This run uses the IHP SG13G2 PDK with a modified .lib file. The gates' delay, capacitance and power values were changed, so the results differ from those of the original IHP SG13G2. The other PDK files (.lef, .gds, wire RC) are unchanged.

===== src/rtl/fsm_alu_ctrl.sv =====
// ---------------------------------------------------------------------------
// fsm_alu_ctrl
// Multi-cycle control sequencer for integer ALU instructions (OP, OP-IMM,
// OP-32, OP-IMM-32). An instruction word and its one-hot decoded opcode are
// captured on start; the block then walks DECODE -> READ -> EXEC -> WB, or
// DECODE -> ERR when the encoding is rejected. READ and EXEC are stretched by
// REG_LAT / ALU_LAT cycles so the sequencer can match a slow regfile or ALU.
//
// Ports
//   clk, rst_n                  clock (rising edge), async active-low reset
//   start                       request, only looked at while idle
//   ins[31:0], code[CODE_W-1:0] instruction word and one-hot opcode
//   rs1_addr/rs2_addr/rd_addr   register addresses of the captured word
//   func3                       captured ins[14:12]
//   sub_sra, sel_alu_b, word_op ALU controls (subtract/arith shift, imm
//                               operand, 32-bit W-variant)
//   load_rs1/load_rs2/load_alu  datapath register enables
//   load_regfile, load_pc       regfile write / PC write enables
//   sel_pc_next                 PC mux select, 1 = PC+4
//   busy, done, illegal         status; done/illegal are 1-cycle pulses
// All outputs are Moore: decoded from the state and the captured word only.
// ---------------------------------------------------------------------------
module fsm_alu_ctrl #(
    parameter int XLEN        = 64,
    parameter int CODE_W      = 32,
    parameter int OP_BIT      = 12,
    parameter int OPIMM_BIT   = 11,
    parameter int OPIMM32_BIT = 13,
    parameter int OP32_BIT    = 14,
    parameter int REG_LAT     = 1,
    parameter int ALU_LAT     = 1
) (
    input  logic              clk,
    input  logic              rst_n,
    input  logic              start,
    input  logic [31:0]       ins,
    input  logic [CODE_W-1:0] code,
    output logic [4:0]        rs1_addr,
    output logic [4:0]        rs2_addr,
    output logic [4:0]        rd_addr,
    output logic [2:0]        func3,
    output logic              sub_sra,
    output logic              sel_alu_b,
    output logic              word_op,
    output logic              load_rs1,
    output logic              load_rs2,
    output logic              load_alu,
    output logic              load_regfile,
    output logic              load_pc,
    output logic              sel_pc_next,
    output logic              busy,
    output logic              done,
    output logic              illegal
);

    typedef enum logic [2:0] {
        S_IDLE,
        S_DECODE,
        S_READ,
        S_EXEC,
        S_WB,
        S_ERR
    } state_t;

    localparam logic [3:0] REG_CNT_INIT = 4'(REG_LAT - 1);
    localparam logic [3:0] ALU_CNT_INIT = 4'(ALU_LAT - 1);
    localparam bit         RV32         = (XLEN == 32);

    state_t      r_state;
    state_t      w_state_next;
    logic [3:0]  r_cnt;
    logic [3:0]  w_cnt_next;
    // Only ins[31:7] matters: the opcode field is already decoded into code.
    logic [31:7] r_ins;
    // Captured opcode bits, ordered {OP-32, OP-IMM-32, OP, OP-IMM}.
    logic [3:0]  r_kind;

    logic        w_op;
    logic        w_opimm;
    logic        w_opimm32;
    logic        w_op32;
    logic        w_onehot;
    logic [6:0]  w_f7;
    logic [2:0]  w_f3;
    logic        w_f7_ok;
    logic        w_illegal;
    logic        w_unused_ok;

    // The remaining code bits and ins[6:0] are intentionally ignored.
    assign w_unused_ok = &{1'b0, ins[6:0], code};

    assign w_opimm   = r_kind[0];
    assign w_op      = r_kind[1];
    assign w_opimm32 = r_kind[2];
    assign w_op32    = r_kind[3];
    assign w_onehot  = (r_kind == 4'b0001) || (r_kind == 4'b0010) ||
                       (r_kind == 4'b0100) || (r_kind == 4'b1000);
    assign w_f7      = r_ins[31:25];
    assign w_f3      = r_ins[14:12];
    assign w_f7_ok   = (w_f7 == 7'b0000000) || (w_f7 == 7'b0100000);

    always_ff @(posedge clk or negedge rst_n) begin
        if (!rst_n) begin
            r_state <= S_IDLE;
            r_cnt   <= '0;
            r_ins   <= '0;
            r_kind  <= '0;
        end else begin
            r_state <= w_state_next;
            r_cnt   <= w_cnt_next;
            if (r_state == S_IDLE && start) begin
                r_ins  <= ins[31:7];
                r_kind <= {code[OP32_BIT], code[OPIMM32_BIT], code[OP_BIT], code[OPIMM_BIT]};
            end
        end
    end

    // Legality of the captured word; only consumed in DECODE.
    always_comb begin
        w_illegal = 1'b0;
        if (!w_onehot) begin
            w_illegal = 1'b1;
        end else if (w_op) begin
            w_illegal = !w_f7_ok ||
                        ((w_f7 == 7'b0100000) && !(w_f3 == 3'b000 || w_f3 == 3'b101));
        end else if (w_opimm) begin
            // Shift immediates: ins[25] is shamt[5], only meaningful on RV64.
            if (w_f3 == 3'b001) begin
                w_illegal = (r_ins[31:26] != 6'b000000) || (RV32 && r_ins[25]);
            end else if (w_f3 == 3'b101) begin
                w_illegal = ((r_ins[31:26] != 6'b000000) && (r_ins[31:26] != 6'b010000)) ||
                            (RV32 && r_ins[25]);
            end
        end else begin
            // W-variants (OP-32 / OP-IMM-32)
            if (RV32) begin
                w_illegal = 1'b1;
            end else if (!(w_f3 == 3'b000 || w_f3 == 3'b001 || w_f3 == 3'b101)) begin
                w_illegal = 1'b1;
            end else if (w_op32 || w_f3 != 3'b000) begin
                // addiw carries an immediate in ins[31:20], so it is exempt.
                w_illegal = !w_f7_ok || ((w_f7 == 7'b0100000) && (w_f3 == 3'b001));
            end
        end
    end

    always_comb begin
        w_state_next = r_state;
        w_cnt_next   = r_cnt;
        case (r_state)
            S_IDLE: begin
                if (start) begin
                    w_state_next = S_DECODE;
                end
            end
            S_DECODE: begin
                if (w_illegal) begin
                    w_state_next = S_ERR;
                end else begin
                    w_state_next = S_READ;
                    w_cnt_next   = REG_CNT_INIT;
                end
            end
            S_READ: begin
                if (r_cnt == 4'd0) begin
                    w_state_next = S_EXEC;
                    w_cnt_next   = ALU_CNT_INIT;
                end else begin
                    w_cnt_next = r_cnt - 4'd1;
                end
            end
            S_EXEC: begin
                if (r_cnt == 4'd0) begin
                    w_state_next = S_WB;
                end else begin
                    w_cnt_next = r_cnt - 4'd1;
                end
            end
            S_WB:    w_state_next = S_IDLE;
            S_ERR:   w_state_next = S_IDLE;
            default: w_state_next = S_IDLE;
        endcase
    end

    always_comb begin
        rs1_addr     = '0;
        rs2_addr     = '0;
        rd_addr      = '0;
        func3        = '0;
        sub_sra      = 1'b0;
        sel_alu_b    = 1'b0;
        word_op      = 1'b0;
        load_rs1     = 1'b0;
        load_rs2     = 1'b0;
        load_alu     = 1'b0;
        load_regfile = 1'b0;
        load_pc      = 1'b0;
        sel_pc_next  = 1'b0;
        busy         = (r_state != S_IDLE);
        done         = 1'b0;
        illegal      = 1'b0;
        // Fields are presented only while an instruction is in flight.
        if (r_state != S_IDLE) begin
            rs1_addr  = r_ins[19:15];
            rs2_addr  = r_ins[24:20];
            rd_addr   = r_ins[11:7];
            func3     = w_f3;
            // Register forms use ins[30] for sub and sra; immediate forms only
            // for srai, since addi's ins[30] is immediate data.
            sub_sra   = r_ins[30] &&
                        (((w_op || w_op32) && (w_f3 == 3'b000 || w_f3 == 3'b101)) ||
                         ((w_opimm || w_opimm32) && (w_f3 == 3'b101)));
            sel_alu_b = w_opimm || w_opimm32;
            word_op   = w_op32 || w_opimm32;
        end
        case (r_state)
            S_READ: begin
                load_rs1 = (r_cnt == 4'd0);
                load_rs2 = (r_cnt == 4'd0);
            end
            S_EXEC: load_alu = (r_cnt == 4'd0);
            S_WB: begin
                load_pc      = 1'b1;
                sel_pc_next  = 1'b1;
                done         = 1'b1;
                load_regfile = (r_ins[11:7] != 5'd0);
            end
            S_ERR: begin
                done    = 1'b1;
                illegal = 1'b1;
            end
            default: ;
        endcase
    end

endmodule

===== config.mk =====
export PLATFORM = ihp-sg13g2
export DESIGN_NAME = fsm_alu_ctrl
export DESIGN_NICKNAME = d
export VERILOG_FILES = /design/src/rtl/fsm_alu_ctrl.sv
export SDC_FILE = /design/constraint.sdc
export NUM_CORES = 1
export LEC_CHECK = 0
export BUFFER_PORTS_ARGS = -buffer_cell sg13g2_buf_2
export CORE_MARGIN = 22
export CORE_UTILIZATION = 30
export DETAILED_ROUTE_END_ITERATION = 7
export GPL_TIMING_DRIVEN = 0
export LIB_FILES = /design/modified/sg13g2_stdcell_typ_1p20V_25C.lib
export SETUP_SLACK_MARGIN = 0.1
export SLEW_MARGIN = 20
export SYNTH_ARGS = -nofsm -noshare
export SYNTH_HDL_FRONTEND = slang
export SYNTH_SLANG_ARGS = --single-unit

===== constraint.sdc =====
create_clock -name clk -period 1.9 [get_ports clk]
set_clock_uncertainty 0.15 [all_clocks]
set_input_delay 0.19 -clock clk [delete_from_list [all_inputs] [get_ports clk]]
set_output_delay 0.19 -clock clk [all_outputs]
set_load 0.05 [all_outputs]

===== ihp-sg13g2_excerpts/config.mk =====
# Excerpt of ihp-sg13g2/config.mk
# A value set with ?= is a default, which the design's own settings replace.
export DONT_USE_CELLS += \
sg13g2_lgcp_1 \
sg13g2_sighold \
sg13g2_slgcp_1 \
sg13g2_dfrbp_2
export CORE_MARGIN ?= 17.5
export PLACE_DENSITY ?= 0.65
export MIN_ROUTING_LAYER    ?= Metal2
export MAX_ROUTING_LAYER    ?= Metal5

===== ihp-sg13g2_excerpts/tech.lef =====
# Excerpt of ihp-sg13g2/lef/sg13g2_tech.lef
LAYER Metal2
  TYPE ROUTING ;
  DIRECTION VERTICAL ;
  PITCH 0.48 ;
  WIDTH 0.20 ;
END Metal2
LAYER Metal3
  TYPE ROUTING ;
  DIRECTION HORIZONTAL ;
  PITCH 0.42 ;
  WIDTH 0.20 ;
END Metal3
LAYER Metal4
  TYPE ROUTING ;
  DIRECTION VERTICAL ;
  PITCH 0.48 ;
  WIDTH 0.20 ;
END Metal4
LAYER Metal5
  TYPE ROUTING ;
  DIRECTION HORIZONTAL ;
  PITCH 0.42 ;
  WIDTH 0.20 ;
END Metal5
# Excerpt of ihp-sg13g2/lef/sg13g2_stdcell.lef
SITE CoreSite
  CLASS CORE ;
  SIZE 0.48 BY 3.78 ;
END CoreSite

===== ihp-sg13g2_excerpts/setRC.tcl =====
# Excerpt of ihp-sg13g2/setRC.tcl
# kohm/um and pF/um, for estimates until the routed wires are extracted.
set_layer_rc -layer Metal2 -resistance 2.53519E-03 -capacitance 1.69121E-04
set_layer_rc -layer Metal3 -resistance 1.54329E-03 -capacitance 1.82832E-04
set_layer_rc -layer Metal4 -resistance 6.31424E-04 -capacitance 1.66454E-04
set_layer_rc -layer Metal5 -resistance 6.84051E-04 -capacitance 8.57431E-05
set_wire_rc -signal -resistance 2.07259E-03 -capacitance 1.73072E-04
set_wire_rc -clock -resistance 2.48603E-03 -capacitance 1.44812E-04

===== ihp-sg13g2_excerpts/modified/cells.lib =====
/* modified .lib (not the original values) */
/* An excerpt, not the whole library; the values are the modified ones that the flow read. It holds,
   for a selection of cell families, the type with the most instances after synthesis of the first
   run. It also covers part of the worst setup path after layout of the first run. Some of that
   path's arcs have their delay table, with only the index points near the path's slews and loads.
   Further tables are examples, with their first few index points only. Everything else is left out.
   */
/* /design/modified/sg13g2_stdcell_typ_1p20V_25C.lib (modified) */
library (sg13g2_stdcell_typ_1p20V_25C) {
  delay_model : table_lookup;
  capacitive_load_unit (1,pf);
  leakage_power_unit : "1pW";
  time_unit : "1ns";
  voltage_unit : "1V";
  input_threshold_pct_fall : 50;
  input_threshold_pct_rise : 50;
  nom_voltage : 1.2;
  output_threshold_pct_fall : 50;
  output_threshold_pct_rise : 50;
  slew_lower_threshold_pct_fall : 20;
  slew_lower_threshold_pct_rise : 20;
  slew_upper_threshold_pct_fall : 80;
  slew_upper_threshold_pct_rise : 80;
  power_lut_template (POWER_7x7ds1) {
    variable_1 : input_transition_time;
    variable_2 : total_output_net_capacitance;
  }
  lu_table_template (TIMING_DELAY_7x7ds1) {
    variable_1 : input_net_transition;
    variable_2 : total_output_net_capacitance;
  }
  power_lut_template (passive_POWER_7x1ds1) {
    variable_1 : input_transition_time;
  }
  cell (sg13g2_a21oi_1) {
    area : 9.072;
    cell_leakage_power : 121.346;
    pin (Y) {
      direction : "output";
      function : "!((A1*A2)+B1)";
      max_capacitance : 0.3;
      timing () {
        related_pin : "A1";
        timing_sense : negative_unate;
        timing_type : combinational;
        cell_rise (TIMING_DELAY_7x7ds1) {
          index_1 ("0.0186, 0.0966, 0.174");
          index_2 ("0.001, 0.0234, 0.039");
          values ( \
            "0.0403428, 0.153685, 0.231113", \
            "0.0624771, 0.181599, 0.259392", \
            "0.0745935, 0.205069, 0.283852" \
          );
        }
      }
    }
    pin (A1) {
      direction : "input";
      capacitance : 0.00295364;
    }
    pin (A2) {
      direction : "input";
      capacitance : 0.0029885;
    }
    pin (B1) {
      direction : "input";
      capacitance : 0.00282072;
    }
  }
  cell (sg13g2_and2_1) {
    area : 9.072;
    cell_leakage_power : 100.455;
    pin (X) {
      direction : "output";
      function : "(A*B)";
      max_capacitance : 0.3;
      timing () {
        related_pin : "A";
        timing_sense : positive_unate;
        timing_type : combinational;
        cell_rise (TIMING_DELAY_7x7ds1) {
          index_1 ("0.0186, 0.0966");
          index_2 ("0.001, 0.0234");
          values ( \
            "0.0576788, 0.117521", \
            "0.0856839, 0.146373" \
          );
        }
      }
    }
    pin (A) {
      direction : "input";
      capacitance : 0.00264426;
    }
    pin (B) {
      direction : "input";
      capacitance : 0.00263756;
    }
  }
  cell (sg13g2_buf_1) {
    area : 7.2576;
    cell_leakage_power : 158.856;
    pin (X) {
      direction : "output";
      function : "A";
      max_capacitance : 0.3;
    }
    pin (A) {
      direction : "input";
      capacitance : 0.00187861;
    }
  }
  cell (sg13g2_buf_2) {
    area : 9.072;
    pin (X) {
      direction : "output";
      function : "A";
      max_capacitance : 0.6;
      timing () {
        related_pin : "A";
        timing_sense : positive_unate;
        timing_type : combinational;
        cell_rise (TIMING_DELAY_7x7ds1) {
          index_1 ("0.174, 0.3294");
          index_2 ("0.001, 0.0468");
          values ( \
            "0.166004, 0.268505", \
            "0.215437, 0.323901" \
          );
        }
      }
    }
    pin (A) {
      direction : "input";
      capacitance : 0.00217399;
    }
  }
  cell (sg13g2_buf_8) {
    area : 23.5872;
    pin (X) {
      direction : "output";
      function : "A";
      max_capacitance : 2.4;
      timing () {
        related_pin : "A";
        timing_sense : positive_unate;
        timing_type : combinational;
        cell_rise (TIMING_DELAY_7x7ds1) {
          index_1 ("0.0186, 0.0966, 0.174");
          index_2 ("0.001, 0.1872");
          values ( \
            "0.0787773, 0.181483", \
            "0.132087, 0.23645", \
            "0.166769, 0.273901" \
          );
        }
        cell_fall (TIMING_DELAY_7x7ds1) {
          index_1 ("0.0186, 0.0966");
          index_2 ("0.001, 0.1872, 0.312");
          values ( \
            "0.0888875, 0.181303, 0.231666", \
            "0.141279, 0.235401, 0.285848" \
          );
        }
      }
    }
    pin (A) {
      direction : "input";
      capacitance : 0.0071096;
    }
  }
  cell (sg13g2_dfrbpq_1) {
    area : 48.9888;
    cell_leakage_power : 393.097;
    pin (Q) {
      direction : "output";
      function : "IQ";
      max_capacitance : 0.3;
      timing () {
        related_pin : "CLK";
        timing_sense : non_unate;
        timing_type : rising_edge;
        cell_fall (TIMING_DELAY_7x7ds1) {
          index_1 ("0.0186, 0.0966");
          index_2 ("0.001, 0.0234");
          values ( \
            "0.215999, 0.292765", \
            "0.268652, 0.345594" \
          );
        }
      }
    }
    pin (CLK) {
      direction : "input";
      capacitance : 0.00232653;
      internal_power () {
        rise_power (passive_POWER_7x1ds1) {
          index_1 ("0.0186, 0.0966, 0.174");
          values ( \
            "0.0114887, 0.0110869, 0.0111144" \
          );
        }
      }
    }
    pin (D) {
      direction : "input";
      capacitance : 0.00119248;
    }
    pin (RESET_B) {
      direction : "input";
      capacitance : 0.00427279;
    }
    ff (IQ,IQN) {
      clear : "RESET_B'";
      clocked_on : "CLK";
      next_state : "D";
    }
  }
  cell (sg13g2_inv_1) {
    area : 5.4432;
    cell_leakage_power : 68.0435;
    pin (Y) {
      direction : "output";
      function : "!(A)";
      max_capacitance : 0.3;
      timing () {
        related_pin : "A";
        timing_sense : negative_unate;
        timing_type : combinational;
        cell_rise (TIMING_DELAY_7x7ds1) {
          index_1 ("0.0186, 0.0966, 0.174");
          index_2 ("0.001, 0.0234, 0.039");
          values ( \
            "0.0246776, 0.101876, 0.153764", \
            "0.0478001, 0.152855, 0.20681", \
            "0.0593512, 0.193236, 0.253484" \
          );
        }
      }
    }
    pin (A) {
      direction : "input";
      capacitance : 0.00232263;
    }
  }
  cell (sg13g2_mux2_1) {
    area : 18.144;
    cell_leakage_power : 275.9;
    pin (X) {
      direction : "output";
      function : "(!S*A0)+(S*A1)";
      max_capacitance : 0.3;
      timing () {
        related_pin : "A0";
        timing_sense : positive_unate;
        timing_type : combinational;
        cell_rise (TIMING_DELAY_7x7ds1) {
          index_1 ("0.0186, 0.0966");
          index_2 ("0.001, 0.0234, 0.039");
          values ( \
            "0.112756, 0.213546, 0.276899", \
            "0.163441, 0.264706, 0.328197" \
          );
        }
      }
      internal_power () {
        related_pin : "S";
        rise_power (POWER_7x7ds1) {
          index_1 ("0.0186, 0.0966");
          index_2 ("0.001, 0.0234");
          values ( \
            "0.00953061, 0.00993024", \
            "0.0094347, 0.00981407" \
          );
        }
      }
    }
    pin (A0) {
      direction : "input";
      capacitance : 0.00233566;
    }
    pin (A1) {
      direction : "input";
      capacitance : 0.00242307;
    }
    pin (S) {
      direction : "input";
      capacitance : 0.00424226;
    }
  }
  cell (sg13g2_nand2_1) {
    area : 7.2576;
    cell_leakage_power : 60.9342;
    pin (Y) {
      direction : "output";
      function : "!(A*B)";
      max_capacitance : 0.3;
      timing () {
        related_pin : "A";
        timing_sense : negative_unate;
        timing_type : combinational;
        cell_rise (TIMING_DELAY_7x7ds1) {
          index_1 ("0.0186, 0.0966, 0.174");
          index_2 ("0.001, 0.0234");
          values ( \
            "0.027716, 0.10597", \
            "0.0533208, 0.158006", \
            "0.0660987, 0.199236" \
          );
        }
      }
    }
    pin (A) {
      direction : "input";
      capacitance : 0.0032611;
    }
    pin (B) {
      direction : "input";
      capacitance : 0.00336528;
    }
  }
  cell (sg13g2_nor2_1) {
    area : 7.2576;
    pin (Y) {
      direction : "output";
      function : "!(A+B)";
      max_capacitance : 0.3;
      timing () {
        related_pin : "B";
        timing_sense : negative_unate;
        timing_type : combinational;
        cell_fall (TIMING_DELAY_7x7ds1) {
          index_1 ("0.0186, 0.0966, 0.174");
          index_2 ("0.001, 0.0234, 0.039");
          values ( \
            "0.0252295, 0.0848017, 0.124443", \
            "0.049676, 0.137748, 0.18077", \
            "0.0627251, 0.177281, 0.227916" \
          );
        }
      }
    }
    pin (A) {
      direction : "input";
      capacitance : 0.00325353;
    }
    pin (B) {
      direction : "input";
      capacitance : 0.00312339;
    }
  }
  cell (sg13g2_nor2b_1) {
    area : 9.072;
    cell_leakage_power : 89.878;
    pin (Y) {
      direction : "output";
      function : "!(A+!B_N)";
      max_capacitance : 0.3;
      internal_power () {
        related_pin : "B_N";
        rise_power (POWER_7x7ds1) {
          index_1 ("0.0186, 0.0966, 0.174");
          index_2 ("0.001, 0.0234");
          values ( \
            "0.0065051, 0.00675447", \
            "0.00635656, 0.00667575", \
            "0.00630684, 0.00660001" \
          );
        }
      }
    }
    pin (A) {
      direction : "input";
      capacitance : 0.00312812;
    }
    pin (B_N) {
      direction : "input";
      capacitance : 0.00242455;
    }
  }
  cell (sg13g2_nor3_2) {
    area : 16.3296;
    pin (Y) {
      direction : "output";
      function : "!(A+B+C)";
      max_capacitance : 0.6;
      timing () {
        related_pin : "A";
        timing_sense : negative_unate;
        timing_type : combinational;
        cell_rise (TIMING_DELAY_7x7ds1) {
          index_1 ("0.0186, 0.0966");
          index_2 ("0.001, 0.0468, 0.078");
          values ( \
            "0.0802935, 0.31569, 0.473603", \
            "0.109124, 0.347152, 0.505637" \
          );
        }
      }
    }
    pin (A) {
      direction : "input";
      capacitance : 0.00616287;
    }
    pin (B) {
      direction : "input";
      capacitance : 0.00615443;
    }
    pin (C) {
      direction : "input";
      capacitance : 0.00596188;
    }
  }
  cell (sg13g2_o21ai_1) {
    area : 9.072;
    cell_leakage_power : 98.7792;
    pin (Y) {
      direction : "output";
      function : "!((A1+A2)*B1)";
      max_capacitance : 0.3;
      timing () {
        related_pin : "A1";
        timing_sense : negative_unate;
        timing_type : combinational;
        cell_rise (TIMING_DELAY_7x7ds1) {
          index_1 ("0.0186, 0.0966");
          index_2 ("0.001, 0.0234");
          values ( \
            "0.0721888, 0.241517", \
            "0.102976, 0.276515" \
          );
        }
      }
    }
    pin (A1) {
      direction : "input";
      capacitance : 0.00316926;
    }
    pin (A2) {
      direction : "input";
      capacitance : 0.00314016;
    }
    pin (B1) {
      direction : "input";
      capacitance : 0.00301705;
    }
  }
  cell (sg13g2_or4_1) {
    area : 14.5152;
    cell_leakage_power : 124.109;
    pin (X) {
      direction : "output";
      function : "(A+B+C+D)";
      max_capacitance : 0.3;
      timing () {
        related_pin : "A";
        timing_sense : positive_unate;
        timing_type : combinational;
        cell_rise (TIMING_DELAY_7x7ds1) {
          index_1 ("0.0186, 0.0966, 0.174");
          index_2 ("0.001, 0.0234, 0.039");
          values ( \
            "0.064848, 0.131703, 0.174121", \
            "0.106205, 0.172913, 0.215345", \
            "0.134783, 0.202677, 0.244955" \
          );
        }
      }
    }
    pin (A) {
      direction : "input";
      capacitance : 0.0020444;
    }
    pin (B) {
      direction : "input";
      capacitance : 0.00197275;
    }
    pin (C) {
      direction : "input";
      capacitance : 0.00194687;
    }
    pin (D) {
      direction : "input";
      capacitance : 0.00188201;
    }
  }
  cell (sg13g2_xor2_1) {
    area : 14.5152;
    cell_leakage_power : 166.335;
    pin (X) {
      direction : "output";
      function : "(A^B)";
      max_capacitance : 0.3;
      timing () {
        related_pin : "A";
        timing_sense : non_unate;
        timing_type : combinational;
        cell_rise (TIMING_DELAY_7x7ds1) {
          index_1 ("0.0186, 0.0966, 0.174");
          index_2 ("0.001, 0.0234, 0.039");
          values ( \
            "0.0645988, 0.209734, 0.309136", \
            "0.0960736, 0.246144, 0.34587", \
            "0.115335, 0.276793, 0.377354" \
          );
        }
      }
    }
    pin (A) {
      direction : "input";
      capacitance : 0.00488348;
    }
    pin (B) {
      direction : "input";
      capacitance : 0.00436527;
    }
  }
}

Results with the modified .lib:
# --- Word level (Yosys, flattened, before mapping) ---
# Index checks and enable logic that the tools add are counted.
totals:
  register_bits: 36
  input_bits: 67
op_classes:
  n_reduce_logical: 35
  addsub: 1
  n_mux: 29
  n_eq_ne: 18
ops:
  columns: ["cell", "n"]
  rows:
  - ["2-to-1 mux 1 bit", 16]
  - ["2-to-1 mux 3 bit", 5]
  - ["2-to-1 mux 5 bit", 3]
  - ["logical OR 1 bit", 14]
  - ["2-to-1 mux 4 bit", 3]
  - ["one-hot mux 3 bit (4 select lines)", 1]
  - ["one-hot mux 4 bit (3 select lines)", 1]
  - ["inequality test 2 bit, second input constant", 5]
  - ["equality test 3 bit, second input constant", 3]
  - ["nonzero test 3 bit", 3]
  - ["equality test 7 x 6 -> 1 bit, second input constant", 1]
  - ["logical AND 1 bit", 7]
  - ["zero test 7 bit", 1]
  - ["equality test 3 x 1 -> 1 bit, second input constant", 2]
  - ["equality test 3 x 2 -> 1 bit, second input constant", 2]
  - ["zero test 3 bit", 2]
  - ["inequality test 6 x 5 -> 1 bit, second input constant", 1]
  - ["AND reduction 3 bit", 2]
  - ["nonzero test 6 bit", 1]
  - ["nonzero test 5 bit", 1]
  - ["equality test 4 x 1 -> 1 bit, second input constant", 1]
  - ["equality test 4 x 2 -> 1 bit, second input constant", 1]
  - ["equality test 4 x 3 -> 1 bit, second input constant", 1]
  - ["equality test 4 bit, second input constant", 1]
  - ["4 further kinds", 5]

# --- Depth between registers and ports, before layout ---
# Gate-level depths: netlist of the first run.
logic_depth:
  word_depth: 11
  mapped_depth: 6

# --- Worst setup path after synthesis of the first run ---
# OpenSTA, ideal clock, no wires.
synth_timing:
  path_type: "flip-flop to output port"
  from: "register r_cnt[0]"
  to: "output load_rs2"
  arrival_ps: 1919
  path_stages_with_launch: 5
  setup_slack_ps: -359
  required_time_ps: 1560
  cell_sequence: "dfrbpq_1 > nor4_1 > nand2_1 > nor3_1 > buf_1"
synth_via:
  elab_chain_cells: 2
synth_lines:
  columns: ["element", "line", "rtl"]
  rows:
  - ["start, declared", "71", "logic [3:0] r_cnt;"]
  - ["start signal, assigned", "110", "r_cnt <= w_cnt_next;"]
  - ["zero test 4 bit", null, null]
  - ["2-to-1 mux 1 bit", null, null]
  - ["end, declared", "46", "output logic load_rs2,"]
# No other way between the ends.

# --- Final worst setup path of the first run ---
layout_timing:
  from: "register r_state[0]"
  to: "output func3[1]"
layout_via:
  elab_chain_cells: 2
layout_lines:
  columns: ["element", "line", "rtl"]
  rows:
  - ["start, declared", "69", "state_t r_state;"]
  - ["start signal, assigned", "109", "r_state <= w_state_next;"]
  - ["nonzero test 3 bit", "203", "if (r_state != S_IDLE) begin"]
  - ["2-to-1 mux 3 bit", "203", null]
  - ["end, declared", "41", "output logic [2:0] func3,"]
# No other way between the ends.

# --- Cells and area after synthesis of the first run, for the excerpt's cell types ---
synth_cell_usage:
  columns: ["lib_cell", "n", "total_area_um2"]
  rows:
  - ["dfrbpq_1", 36, 1763.6]
  - ["mux2_1", 29, 526.2]
  - ["nor2b_1", 21, 190.5]
  - ["nor2_1", 19, 137.9]
  - ["o21ai_1", 11, 99.8]
  - ["inv_1", 10, 54.4]
  - ["a21oi_1", 8, 72.6]
  - ["nand2_1", 8, 58.1]
  - ["buf_1", 4, 29.0]
  - ["or4_1", 2, 29.0]
  - ["buf_2", 2, 18.1]
  - ["buf_8", 1, 23.6]
  - ["nor3_2", 1, 16.3]
  - ["xor2_1", 1, 14.5]
  - ["and2_1", 1, 9.1]
  - ["types not in the excerpt (9)", 21, 226.7]
  - ["total", 175, 3269.4]

# --- Worst setup path after layout of the first run, arc by arc ---
# Loads are pin plus wire capacitance. Wire resistance can move a delay away from a plain table lookup.
layout_path_start:
  path_type: "flip-flop to output port"
  launch_clk_at_ns: 0.3169
layout_arcs:
  columns: ["lib_cell", "pins", "edges", "wire_delay_in_ns", "input_slew_ns", "output_load_pF", "cell_delay_ns"]
  rows:
  - ["dfrbpq_1", "CLK to Q", "rise to fall", 0.0000, 0.0574, 0.0072, 0.2636]
  - ["buf_8", "A to X", "fall to fall", 0.0000, 0.0439, 0.0196, 0.1151]
  - ["nor3_2", "A to Y", "fall to rise", 0.0004, 0.0331, 0.0214, 0.1903]
  - ["buf_2", "A to X", "rise to rise", 0.0002, 0.1947, 0.0169, 0.2084]
  - ["buf_8", "A to X", "rise to rise", 0.0001, 0.0710, 0.0472, 0.1399]
  - ["nor2_1", "B to Y", "rise to fall", 0.0008, 0.0527, 0.0110, 0.0679]
  - ["buf_8", "A to X", "fall to fall", 0.0002, 0.0584, 0.0567, 0.1429]
layout_path_end:
  arrival_ns: 1.4483
  required_time_ns: 1.5600
  setup_slack_ns: 0.1117

Results with the modified .lib:
==> results of run 1 <==
[power groups by stage]
stage | sequential [mW] | combinational (mW) | clock, mW
floorplan | 1.68 | 1.47 | 0
global route | 1.75 | 3.06 | 0.417
finish | 1.72 | 2.92 | 0.374
global placement | 1.73 | 1.95 | 0
CTS | 1.72 | 2.28 | 0.386
detailed placement | 1.73 | 2.02 | 0
[metal layers]
metal | part of all wire | vias to the layer above
Metal4 | 0.020 | 3
Metal3 | 0.43 | 23
Metal1 | - | 873
Metal5 | 0.0024 | -
Metal2 | 0.55 | 719
[cell families (layout without fill, tap and decap cells)]
group | count (synthesis) | after routing
buf+inv | 19 | 144
simple gates | 66 | 66
compound gates | 24 | 24
flops | 36 | 36
mux | 29 | 29
xor+xnor | 1 | 1
[worst max-delay path by stage]
| stage | startpoint | to | slack, ps | depth (start not counted) |
|---|---|---|---|---|
| after CTS | r_state[0]$_DFFE_PN0P_ | rd_addr[3] | 90 | 6 |
| after floorplan | r_cnt[0]$_DFFE_PN0P_ | load_rs2 | 170 | 4 |
| after global placement | r_cnt[0]$_DFFE_PN0P_ | load_rs2 | 210 | 5 |
| after global routing | r_cnt[1]$_DFFE_PN0P_ | load_rs2 | -3 | 5 |
| final | r_state[0]$_DFFE_PN0P_ | func3[1] | 110 | 6 |
| after detailed placement | r_state[2]$_DFFE_PN0P_ | r_ins[20]$_DFFE_PN0P_ | -310 | 7 |
[registers in the layout, summed over array words and instances, names as in the netlist]
| signal | count |
|---|---|
| r_state | 3 |
| r_ins | 25 |
| r_cnt | 4 |
| r_kind | 4 |
[metrics by stage]
stage / worst slack [ps] / cells / power, mW / area, um^2
after floorplan: 167.5 / 175 / 3.150 / 3304
after global placement: 212.7 / 236 / 3.677 / 3857
after detailed placement: -308.4 / 247 / 3.745 / 3937
after CTS: 94.41 / 292 / 4.386 / 4727
after global routing: -3.338 / 300 / 5.227 / 5186
final: 111.7 / 300 / 5.012 / 5186
[cell type report]
class | instances | area [um^2] | area share
sequential | 36 | 1774 | 0.3422
buffer | 9 | 152.4 | 0.02939
clock buffer | 9 | 130.6 | 0.02519
inverter | 10 | 58.06 | 0.01120
multi-input combinational | 120 | 1421 | 0.2740
clock inverter | 4 | 21.77 | 0.004199
timing repair buffer | 112 | 1628 | 0.3139
[placed cells by master, fill, tap and decap left out]
master and n:
a221oi_1 1, o21ai_1 11, and2_1 1, nor3_2 2, a22oi_1 3, xor2_1 1, buf_1 17, nand2_2 3
nor2b_2 7, nor4_1 2, nor2_1 15, nor2b_1 14, inv_2 2, nand2_1 5, dfrbpq_1 30, nor2_2 4
mux2_1 29, buf_4 12, buf_8 29, nor3_1 5, nand2b_1 3, a21oi_1 8, inv_1 12, nor4_2 1
or4_1 2, nand4_1 1, dlygate4sd3_1 28, a21o_1 1, buf_16 2, or3_1 1, dfrbpq_2 6, buf_2 42
[what timing repair did]
action | 4_1_cts | 5_1_grt
pin swaps | 4 | 4
setup buffers | 4 | 8
hold buffers | 28 | 0
setup endpoints to repair | 30 | 38
endpoints found under the hold margin | 28 | 0
resized for setup | 32 | 57
==> metrics.md, run 1 <==
| Metric | Value |
|---|---|
| Most frequent cells after synthesis | dfrbpq_1, mux2_1, nor2b_1 |
| Drt via density | roughly 5.4 |
| Metal4 Use GR | 0 |
| Tcrit/Tclk final | 0.9412 |
| Worst-path fanout max | 8 |
| CP max stage delay | 260 ps |
| CTS tree | built |
| Global-route wire length before repair | 11720 um |
| Worst path top cell family by delay | buffers and inverters |
| Vias in the first global route | between 1500 and 2000 |
| FF+latch count, synth | 36 |
| Global Route Metal3 Usage | 0.07937 |
| Die Area | about 22000 um^2 |
| Largest family of logic cells by synthesized area | simple AND/OR/NAND/NOR gates |
| Most used routing layer | Metal2 |
| Area Growth Syn to Fin | 58.60% |
| Die H | 148.4 um |
| Post-DRT Antenna Nets | 0 |
| Share of power burned in registers | 0.344 |
| Simple-gate share of the synthesized area | 0.1770 |
| Clk root buf | buf_4 |
| Setup violators final | 0 |
| Core area | 10630 um^2 |
| Number of port buffers | 61 |
| PwrDens | 966.5 nW/um^2 |
| DR vias | ~1600 |
| Critical path arrival | 1450 ps |
| Setup tns final | 0 ps |
| Combinational Power Share | 0.582 |
| Fillers | 592 |
| Top-area cell type share of the netlist area | 0.5394 |
| Synth warn | 1 |
| Clk slew on worst S/H paths | 60 ps |
| Initial antenna violation count | 0 |
| Grt total ovfl | 0 |
| Metal4 wire len | 160 um |
| Post-DP HPWL | 5809 um |
| Min-delay src | ins[16] |
| Net Count, Synth | 242 |
| CP Launch Type | flip-flop |
| Fin util | 0.4878 |
| Initial Utilization | 0.3076 |
| Sw frac | 0.3177 |
| Pins over their fanout limit | 0 |
| Top cell by count, worst path | buf_8 |
| Routed wl Metal3 | 3464 um |
| Fin. Hold Viols | 0 |
| Clk sink count | 36 |
| Top_reg_cell synth | dfrbpq_1 |
| Wire per inst | between 20 and 30 um |
| WP buf/inv | 4 |
| Worst-skew pair later-pin latency | around 320 ps |
| Max-Cap Viols | 0 |
| RD Place Congestion | 0.5384 |
| Pin count of the biggest net entering global routing | 9 |
| Internal power | 3.419 mW |
| Fraction of layout cells with a size suffix above 1 | 0.3667 |
| Distinct cells, synth | 24 |
| Reg2Reg Capture Point | r_ins[18]$_DFFE_PN0P_ |
| Post-Syn Area per Cell | 18.68 um^2 |
| Compound-cell area share of the yosys netlist | 0.07100 |
| Critical Path RT | 1560 ps |
| Cell Chain, Critical Path | buf_8 > nor3_2 > buf_2 > buf_8 > nor2_1 > buf_8 |
| Worst Hold Slack | 16.11 ps |
| GRT Total Usage | 0.05033 |
| CTS H-tree lvls | 3 |
| Initial drt markers | between 60 and 70 |
| Leakage power | approximately 320 nW |
| Minimum clock period after layout | 1788 ps |
| GR Layer Usage Metal2 | 0.1280 |
| Final nets | ~370 |
| Seq/Total Area, Yosys | 0.5394 |
| Slew margin rel. | 0.8792 |
| Top cells by area, synth | dfrbpq_1, mux2_1, nor2b_1, nor2_1, o21ai_1 |
| Fmax | 559.2 MHz |
| Most frequent cell after synthesis | dfrbpq_1 |
| Worst Setup End Kind | primary output |
| Crit path kind | flip-flop to primary output |
| Status | finished, final reports clean |
| Switching Power | 1.592 mW |
| WHS Endpoint | r_ins[16]$_DFFE_PN0P_ |
| Die Width | 148.4 um |
| Synth Instances | 175 |
| Post-route DRC | 0 |
| IO Pins | 97 |
| Leading area contributor after synthesis | dfrbpq_1 |
| N_taps | 0 |
| Slowest-stage cell, CP | dfrbpq_1 |
| Worst-margin pin slew | 302.9 ps |
| Mux contribution to synthesized area | 0.1609 |
| Clk pwr share | 0.075 |
| Min-Delay Path Depth | 2 |
| Max clock buf depth | 2 |
| Mapped cell area | 3270 um^2 |
| Reg2Reg Setup Slack | 180 ps |
| Rows | 27 |
| Xor and xnor area share after synthesis | 0.004440 |
| Hold crit path type | input pin to flip-flop |
| RR Startpoint | r_state[0]$_DFFE_PN0P_ |
| R2R cell count | 8 |
| Max Slew Vio Count | 0 |
| # diodes | 0 |
| DRT Wirelength | around 8000 um |
| Clock buffers created by TritonCTS | 9 |
| Worst VDD drop | 5.695 mV |
| RSZ-0062 raised after global routing | yes |
| Initial DRT Pass Iterations | 4 |
| Wl on Metal2 | 4399 um |
Power figures use the tool's default switching activity.
==> run 2: changes to the inputs <==
Clock period 1.9 ns to 1.76 ns, I/O delays scaled along.
Results with the modified .lib:
==> run 2 against run 1 <==
  * Worst setup slack lost 77 ps
  * Wire length is 2.5% lower
  * Cell area up 7.0%
  * First-iteration DRC count up 13%
  * Clock-buffer cell count did not move
  * Final cell count grew 1.3%
  * Clock power up 6.1%
  * Total power rose by 17%
  * Die area stayed put
  * Flip-flop and latch count stayed put
  * Combinational power rose by 24%
  * Sequential power grew 8%
  * Critical endpoint is now sel_alu_b
  * Largest power group unchanged
==> metrics.md, run 2 (synthesized netlist as in run 1, its figures left out) <==
| Metric | Value |
|---|---|
| Status | finished, final reports clean (unchanged) |
| Hold crit path type | input pin to flip-flop (unchanged) |
| Initial Utilization | 0.3076 (unchanged) |
| Pin count of the biggest net entering global routing | 9 (unchanged) |
| PwrDens | 1060 nW/um^2 (was 966.5 nW/um^2) |
| Post-route DRC | 0 (unchanged) |
| Slowest-stage cell, CP | dfrbpq_1 (unchanged) |
| GRT Total Usage | 0.05056 (was 0.05033) |
| Pins over their fanout limit | 0 (unchanged) |
| Cell Chain, Critical Path | buf_8 > nor3_2 > buf_8 > buf_16 > nor2_2 > buf_8 (was buf_8 > nor3_2 > buf_2 > buf_8 > nor2_1 > buf_8) |
| CP Launch Type | flip-flop (unchanged) |
| Crit path kind | flip-flop to primary output (unchanged) |
| RD Place Congestion | 0.5356 (was 0.5384) |
| Vias in the first global route | 1773 (was 1724) |
| Largest registers | r_ins (25), r_cnt (4), r_kind (4) (unchanged) |
| Initial drt markers | 72 (was 64) |
| Initial DRT Pass Iterations | 5 (was 4) |
| CTS tree | built (unchanged) |
| RSZ-0062 raised after global routing | yes (unchanged) |
| Post-DRT Antenna Nets | 0 (unchanged) |
| # diodes | 0 (unchanged) |
| Clk sink count | 36 (unchanged) |
| Fraction of layout cells with a size suffix above 1 | 0.4178 (was 0.3667) |
| N_taps | 0 (unchanged) |
| Clk pwr share | 0.067 (was 0.075) |
| Most common cell after layout, fill and taps aside | buf_2 (unchanged) |
| Worst-path fanout max | 8 (unchanged) |
| Internal power | 4.098 mW (was 3.419 mW) |
| Global-route wire length before repair | 11900 um (was 11720 um) |
| Switching Power | 1.781 mW (was 1.592 mW) |
| Post-DP HPWL | 5753 um (was 5809 um) |
| Placed Instances | 247 (unchanged) |
| DRT Wirelength | 7846 um (was 8044 um) |
| Worst Setup End Kind | primary output (unchanged) |
| DR vias | 1620 (was 1618) |
| Top cell by count, worst path | buf_8 (unchanged) |
| Area Growth Syn to Fin | 69.70% (was 58.60%) |
| Commonest cells after routing, fill and taps aside | buf_2, buf_8, dfrbpq_1 (was buf_2, dfrbpq_1, buf_8, mux2_1, dlygate4sd3_1) |
| Worst-margin pin slew | 343.0 ps (was 302.9 ps) |
| Rows | 27 (unchanged) |
| Drt via density | 5.329 (was 5.393) |
| Fillers | 585 (was 592) |
| Fin cells | 304 (was 300) |
| Critical path arrival | 1400 ps (was 1450 ps) |
| Leakage power | 319.3 nW (was 323.9 nW) |
| Flip-flop count of the largest register after layout | 25 (unchanged) |
| Fmax | 579.5 MHz |
| Worst-skew pair later-pin latency | 320 ps (about the same) |
| Final nets | 369 (was 365) |
| Initial antenna violation count | 0 (unchanged) |
| WP buf/inv | 4 (unchanged) |
| Worst VDD drop | 13.67 mV (was 5.695 mV) |
| CP max stage delay | 260 ps (about the same) |
| Slew margin rel. | 0.8632 (was 0.8792) |
| Critical Path RT | 1430 ps (was 1560 ps) |
| Grt total ovfl | 0 (unchanged) |
| Die Area | 22020 um^2 (unchanged) |
| Number of port buffers | 61 (unchanged) |
| Combinational Power Share | 0.617 (was 0.582) |
| Max-Cap Viols | 0 (unchanged) |
| Clk root buf | buf_4 (unchanged) |
| CTS H-tree lvls | 3 (unchanged) |
| Core area | 10630 um^2 (unchanged) |
| Worst path top cell family by delay | buffers and inverters (unchanged) |
| Die H | 148.4 um (unchanged) |
| Fin. Hold Viols | 0 (unchanged) |
| Minimum clock period after layout | 1726 ps |
| Share of power burned in registers | 0.316 (was 0.344) |
| Biggest register | r_ins (unchanged) |
| IO Pins | 97 (unchanged) |
| Max clock buf depth | 2 (unchanged) |
| Setup tns final | 0 ps (unchanged) |
| Sw frac | 0.3029 (was 0.3177) |
| Clk slew on worst S/H paths | 50 ps (was 60 ps) |
| Wire per inst | 25.81 um (was 26.81 um) |
| Max Slew Vio Count | 0 (unchanged) |
| Clock buffers created by TritonCTS | 9 (unchanged) |
| Die Width | 148.4 um (unchanged) |
| Setup violators final | 0 (unchanged) |
| Tcrit/Tclk final | 0.9805 |
## run 2: worst register-to-register path, delay by kind of cell, from the launching register on
family        cells  stage delay (ps)
simple gates      2              310
buf+inv           5              580
flops             1              260
mux               1              200
## run 2: final cells by class
class	count	area, um^2	share of cell area
clock buffer	9	130.6	0.02354
inverter	10	56.25	0.01014
buffer	9	203.2	0.03663
sequential	36	1774	0.3198
clock inverter	4	21.77	0.003924
timing repair buffer	116	1887	0.3401
multi-input combinational	120	1475	0.2659
## run 2: power by group through the flow
stage               Sequential (mW)  Clock [mW]  Combinational [mW]
floorplan                      1.81           0                1.60
detailed placement             1.87           0                2.18
global placement               1.87           0                2.11
CTS                            1.86       0.405                3.37
global route                   1.90       0.435                3.80
finish                         1.86       0.397                3.62
## run 2: what timing repair did
action	in CTS	in global routing
pin swaps	8	1
cloned	0	0
gates resized for setup	103	20
hold endpoints to repair	29	0
hold buffers	29	0
setup endpoints to repair	53	50
setup buffers	13	2
## run 2: path summary, 6_finish.rpt
path                                        startpoint                     end  slack, ps  cells past startpoint
worst max-delay path            r_state[0]$_DFFE_PN0P_               sel_alu_b         30                      6
worst min-delay path                             start  r_state[0]$_DFFE_PN0P_        110                      5
worst max register to register  r_state[0]$_DFFE_PN0P_   r_ins[22]$_DFFE_PN0P_         90                      8
worst min register to register   r_ins[29]$_DFFE_PN0P_   r_ins[29]$_DFFE_PN0P_        310                      1
max in group asynchronous                        rst_n   r_ins[23]$_DFFE_PN0P_        640                      4
min in group asynchronous                        rst_n   r_ins[16]$_DFFE_PN0P_        140                      2
## run 2: layer usage
metal	GRT usage	vias to the layer above	routed length, um
Metal1	-	890	-
Metal2	0.1235	708	4297
Metal3	0.08274	22	3459
Metal4	0.001065	0	89
Metal5	0	-	0
## run 2: metrics by stage
| step | setup WS [ps] | hold WS (ps) | total power, mW | area [um^2] | utilization |
|---|---|---|---|---|---|
| final | 34.31 | 113.7 | 5.879 | 5548 | 0.5219 |
| after global routing | -67.49 | 114.3 | 6.129 | 5548 | 0.5219 |
| after CTS | 13.40 | 102.9 | 5.630 | 5313 | 0.4997 |
| after detailed placement | -451.5 | 268.5 | 4.047 | 3945 | 0.3711 |
| after global placement | 150.0 | 257.9 | 3.976 | 3865 | 0.3635 |
| after floorplan | 70.96 | 161.8 | 3.407 | 3311 | - |
==> run 3: changes to the inputs <==
Settings changed: CTS_BUF_LIST set to sg13g2_buf_4 sg13g2_buf_8, GPL_TIMING_DRIVEN 0 to not set.
Results with the modified .lib:
==> run 3 against run 2 <==
  * Global-route usage down 0.33 points
  * First-iteration DRC count down 26%
  * Die area unchanged
  * Final cell count down 2.3%
  * Wire length down 5.1%
  * Worst setup slack better by 95 ps
  * Sequential power about the same
  * Non-clock buffer count down 7
  * Sequential share of layout area up 2.8 points
  * Worst hold slack better by 7.6 ps
==> metrics.md, run 3 (synthesized netlist as in run 1, its figures left out) <==
| Metric | Value |
|---|---|
| Flip-flop count of the largest register after layout | 25 (unchanged) |
| Fin. Hold Viols | 0 (unchanged) |
| Max-Cap Viols | 0 (unchanged) |
| Setup tns final | 0 ps (unchanged) |
| Initial Utilization | 0.3076 (unchanged) |
| Post-DRT Antenna Nets | 0 (unchanged) |
| Initial drt markers | 53 (was 72) |
| WP buf/inv | 1 (was 4) |
| CTS tree | built (unchanged) |
| Clk slew on worst S/H paths | 60 ps (was 50 ps) |
| Worst-path fanout max | 4 (was 8) |
| CTS H-tree lvls | 3 (unchanged) |
| DRT Wirelength | 7444 um (was 7846 um) |
| Worst-skew pair later-pin latency | 320 ps (about the same) |
| Critical path arrival | 1310 ps (was 1400 ps) |
| Crit path kind | flip-flop to primary output (unchanged) |
| Placed Instances | 245 (was 247) |
| Fin cells | 297 (was 304) |
| Rows | 27 (unchanged) |
| Most common cell after layout, fill and taps aside | buf_2 (unchanged) |
| Tcrit/Tclk final | 0.9268 (was 0.9805) |
| Reg2Reg Setup Slack | 200 ps (was 90 ps) |
| Critical Path RT | 1430 ps (about the same) |
| Initial antenna violation count | 0 (unchanged) |
| Combinational Power Share | 0.570 (was 0.617) |
| Sw frac | 0.3207 (was 0.3029) |
| Core area | 10630 um^2 (unchanged) |
| Worst Hold Slack | 121.3 ps (was 113.7 ps) |
| Drt via density | 5.269 (was 5.329) |
| GRT Total Usage | 0.04730 (was 0.05056) |
| Critical path endpoint | load_rs1 (was sel_alu_b) |
| Worst Setup End Kind | primary output (unchanged) |
| CP max stage delay | 290 ps (was 260 ps) |
| Wl on Metal2 | 4179 um (was 4297 um) |
| DR vias | 1565 (was 1620) |
| Setup violators final | 0 (unchanged) |
| Switching Power | 1.672 mW (was 1.781 mW) |
| Routed wl Metal3 | 3239 um (was 3459 um) |
| Clock buffers created by TritonCTS | 9 (unchanged) |
| Fraction of layout cells with a size suffix above 1 | 0.3670 (was 0.4178) |
| Leakage power | 321.7 nW (was 319.3 nW) |
| Worst VDD drop | 10.36 mV (was 13.67 mV) |
| Post-DP HPWL | 5387 um (was 5753 um) |
| Initial DRT Pass Iterations | 4 (was 5) |
| Clk pwr share | 0.076 (was 0.067) |
| Share of power burned in registers | 0.354 (was 0.316) |
| Slew margin rel. | 0.8797 (was 0.8632) |
| Wire per inst | 25.06 um (was 25.81 um) |
| R2R cell count | 9 (was 8) |
| N_taps | 0 (unchanged) |
| Fmax | 613.1 MHz (was 579.5 MHz) |
| Worst path top cell family by delay | simple AND/OR/NAND/NOR gates (was buffers and inverters) |
| Slowest-stage cell, CP | dfrbpq_2 (was dfrbpq_1) |
| Die Area | 22020 um^2 (unchanged) |
| Reg2Reg Capture Point | r_state[0]$_DFFE_PN0P_ (was r_ins[22]$_DFFE_PN0P_) |
| Die H | 148.4 um (unchanged) |
| Internal power | 3.542 mW (was 4.098 mW) |
| Area Growth Syn to Fin | 55.99% (was 69.70%) |
| RD Place Congestion | 0.5320 (was 0.5356) |
| Global-route wire length before repair | 11290 um (was 11900 um) |
| Pin count of the biggest net entering global routing | 9 (unchanged) |
| Max Slew Vio Count | 0 (unchanged) |
| Metal4 wire len | 25 um (was 89 um) |
| Pins over their fanout limit | 0 (unchanged) |
| Worst-margin pin slew | 301.7 ps (was 343.0 ps) |
| Clk root buf | buf_4 (unchanged) |
| Grt total ovfl | 0 (unchanged) |
| Status | finished, final reports clean (unchanged) |
| RR Startpoint | r_cnt[1]$_DFFE_PN0P_ (was r_state[0]$_DFFE_PN0P_) |
| Worst Setup SP | r_cnt[1]$_DFFE_PN0P_ (was r_state[0]$_DFFE_PN0P_) |
| Max clock buf depth | 2 (unchanged) |
| Final nets | 362 (was 369) |
| CP Depth | 4 (was 6) |
| RSZ-0062 raised after global routing | yes (unchanged) |
| Biggest register | r_ins (unchanged) |
| Largest registers | r_ins (25), r_cnt (4), r_kind (4) (unchanged) |
| Minimum clock period after layout | 1631 ps (was 1726 ps) |
| Cell Chain, Critical Path | nor4_2 > nand2_2 > nor3_2 > buf_8 (was buf_8 > nor3_2 > buf_8 > buf_16 > nor2_2 > buf_8) |
| Hold crit path type | input pin to flip-flop (unchanged) |
| Die Width | 148.4 um (unchanged) |
| CP Launch Type | flip-flop (unchanged) |
| Number of port buffers | 61 (unchanged) |
| IO Pins | 97 (unchanged) |
| PwrDens | 1022 nW/um^2 (was 1060 nW/um^2) |
| Vias in the first global route | 1757 (was 1773) |
| Clk sink count | 36 (unchanged) |
| Commonest cells after routing, fill and taps aside | buf_2, dlygate4sd3_1, mux2_1, dfrbpq_1 (was buf_2, buf_8, dfrbpq_1) |
| # diodes | 0 (unchanged) |
| Post-route DRC | 0 (unchanged) |
[run 3: changes by cell type in the layout (fill, tap and decap cells not counted), moves of 2 or more]
cell / change
buf_8: -13
nor2b_2: -9
buf_16: -6
nor2_1: +2
buf_4: +10
nor2_2: -2
nor2b_1: +9
[run 3: worst min-delay path by stage]
stage,start,end,slack (ps),depth (start not counted)
finish,start,r_state[0]$_DFFE_PN0P_,120,5
global route,start,r_state[0]$_DFFE_PN0P_,100,5
CTS,start,r_state[0]$_DFFE_PN0P_,90,5
detailed placement,r_cnt[3]$_DFFE_PN0P_,r_cnt[3]$_DFFE_PN0P_,260,2
global placement,r_cnt[3]$_DFFE_PN0P_,r_cnt[3]$_DFFE_PN0P_,260,2
floorplan,rst_n,r_cnt[0]$_DFFE_PN0P_,160,0
[run 3: area by class of cell]
| type | instances | area [um^2] |
|---|---|---|
| fill | 609 | 5530 |
| sequential | 36 | 1776 |
| timing repair buffer | 118 | 1682 |
| multi-input combinational | 120 | 1432 |
| clock buffer | 9 | 130.6 |
| inverter | 10 | 58.06 |
| clock inverter | 4 | 21.77 |
[run 3: per-layer routing]
layer | track usage | vias to the layer above | share of wire
Metal5 | 0 | - | 0
Metal3 | 0.07921 | 14 | 0.44
Metal1 | - | 863 | -
Metal2 | 0.1141 | 688 | 0.56
Metal4 | 0 | 0 | 0.0034
[run 3: power by group through the flow]
stage / Sequential (mW) / Combinational [mW] / Clock, mW
finish: 1.85 / 2.97 / 0.398
detailed placement: 1.85 / 2.10 / 0
global route: 1.88 / 3.13 / 0.444
CTS: 1.84 / 2.46 / 0.413
floorplan: 1.81 / 1.60 / 0
global placement: 1.85 / 2.09 / 0
[run 3: timing repair]
| item | CTS | global route |
|---|---|---|
| pin swaps | 3 | 6 |
| gates resized for setup | 40 | 47 |
| setup buffers | 7 | 3 |
| endpoints found under the hold margin | 31 | 0 |
| endpoints found under the setup margin | 30 | 55 |
| hold buffers | 30 | 0 |
[run 3: metrics by stage]
step                      utilization  cell area [um^2]  setup slack, ps  power [mW]
final                          0.4798              5100            128.8       5.214
after CTS                      0.4494              4777            94.12       4.705
after detailed placement       0.3654              3885            138.0       3.958
after global placement         0.3654              3885            143.3       3.941
after floorplan                     -              3311            70.96       3.407
after global routing           0.4798              5100            29.83       5.451
[run 3: worst register-to-register path: stages (launching register included)]
cell	delay [ps]
dfrbpq_2	290
nor4_2	210
nand2_2	130
buf_1	120
buf_1	100
buf_1	100
buf_1	100
a21oi_1	60
o21ai_1	80
o21ai_1	50
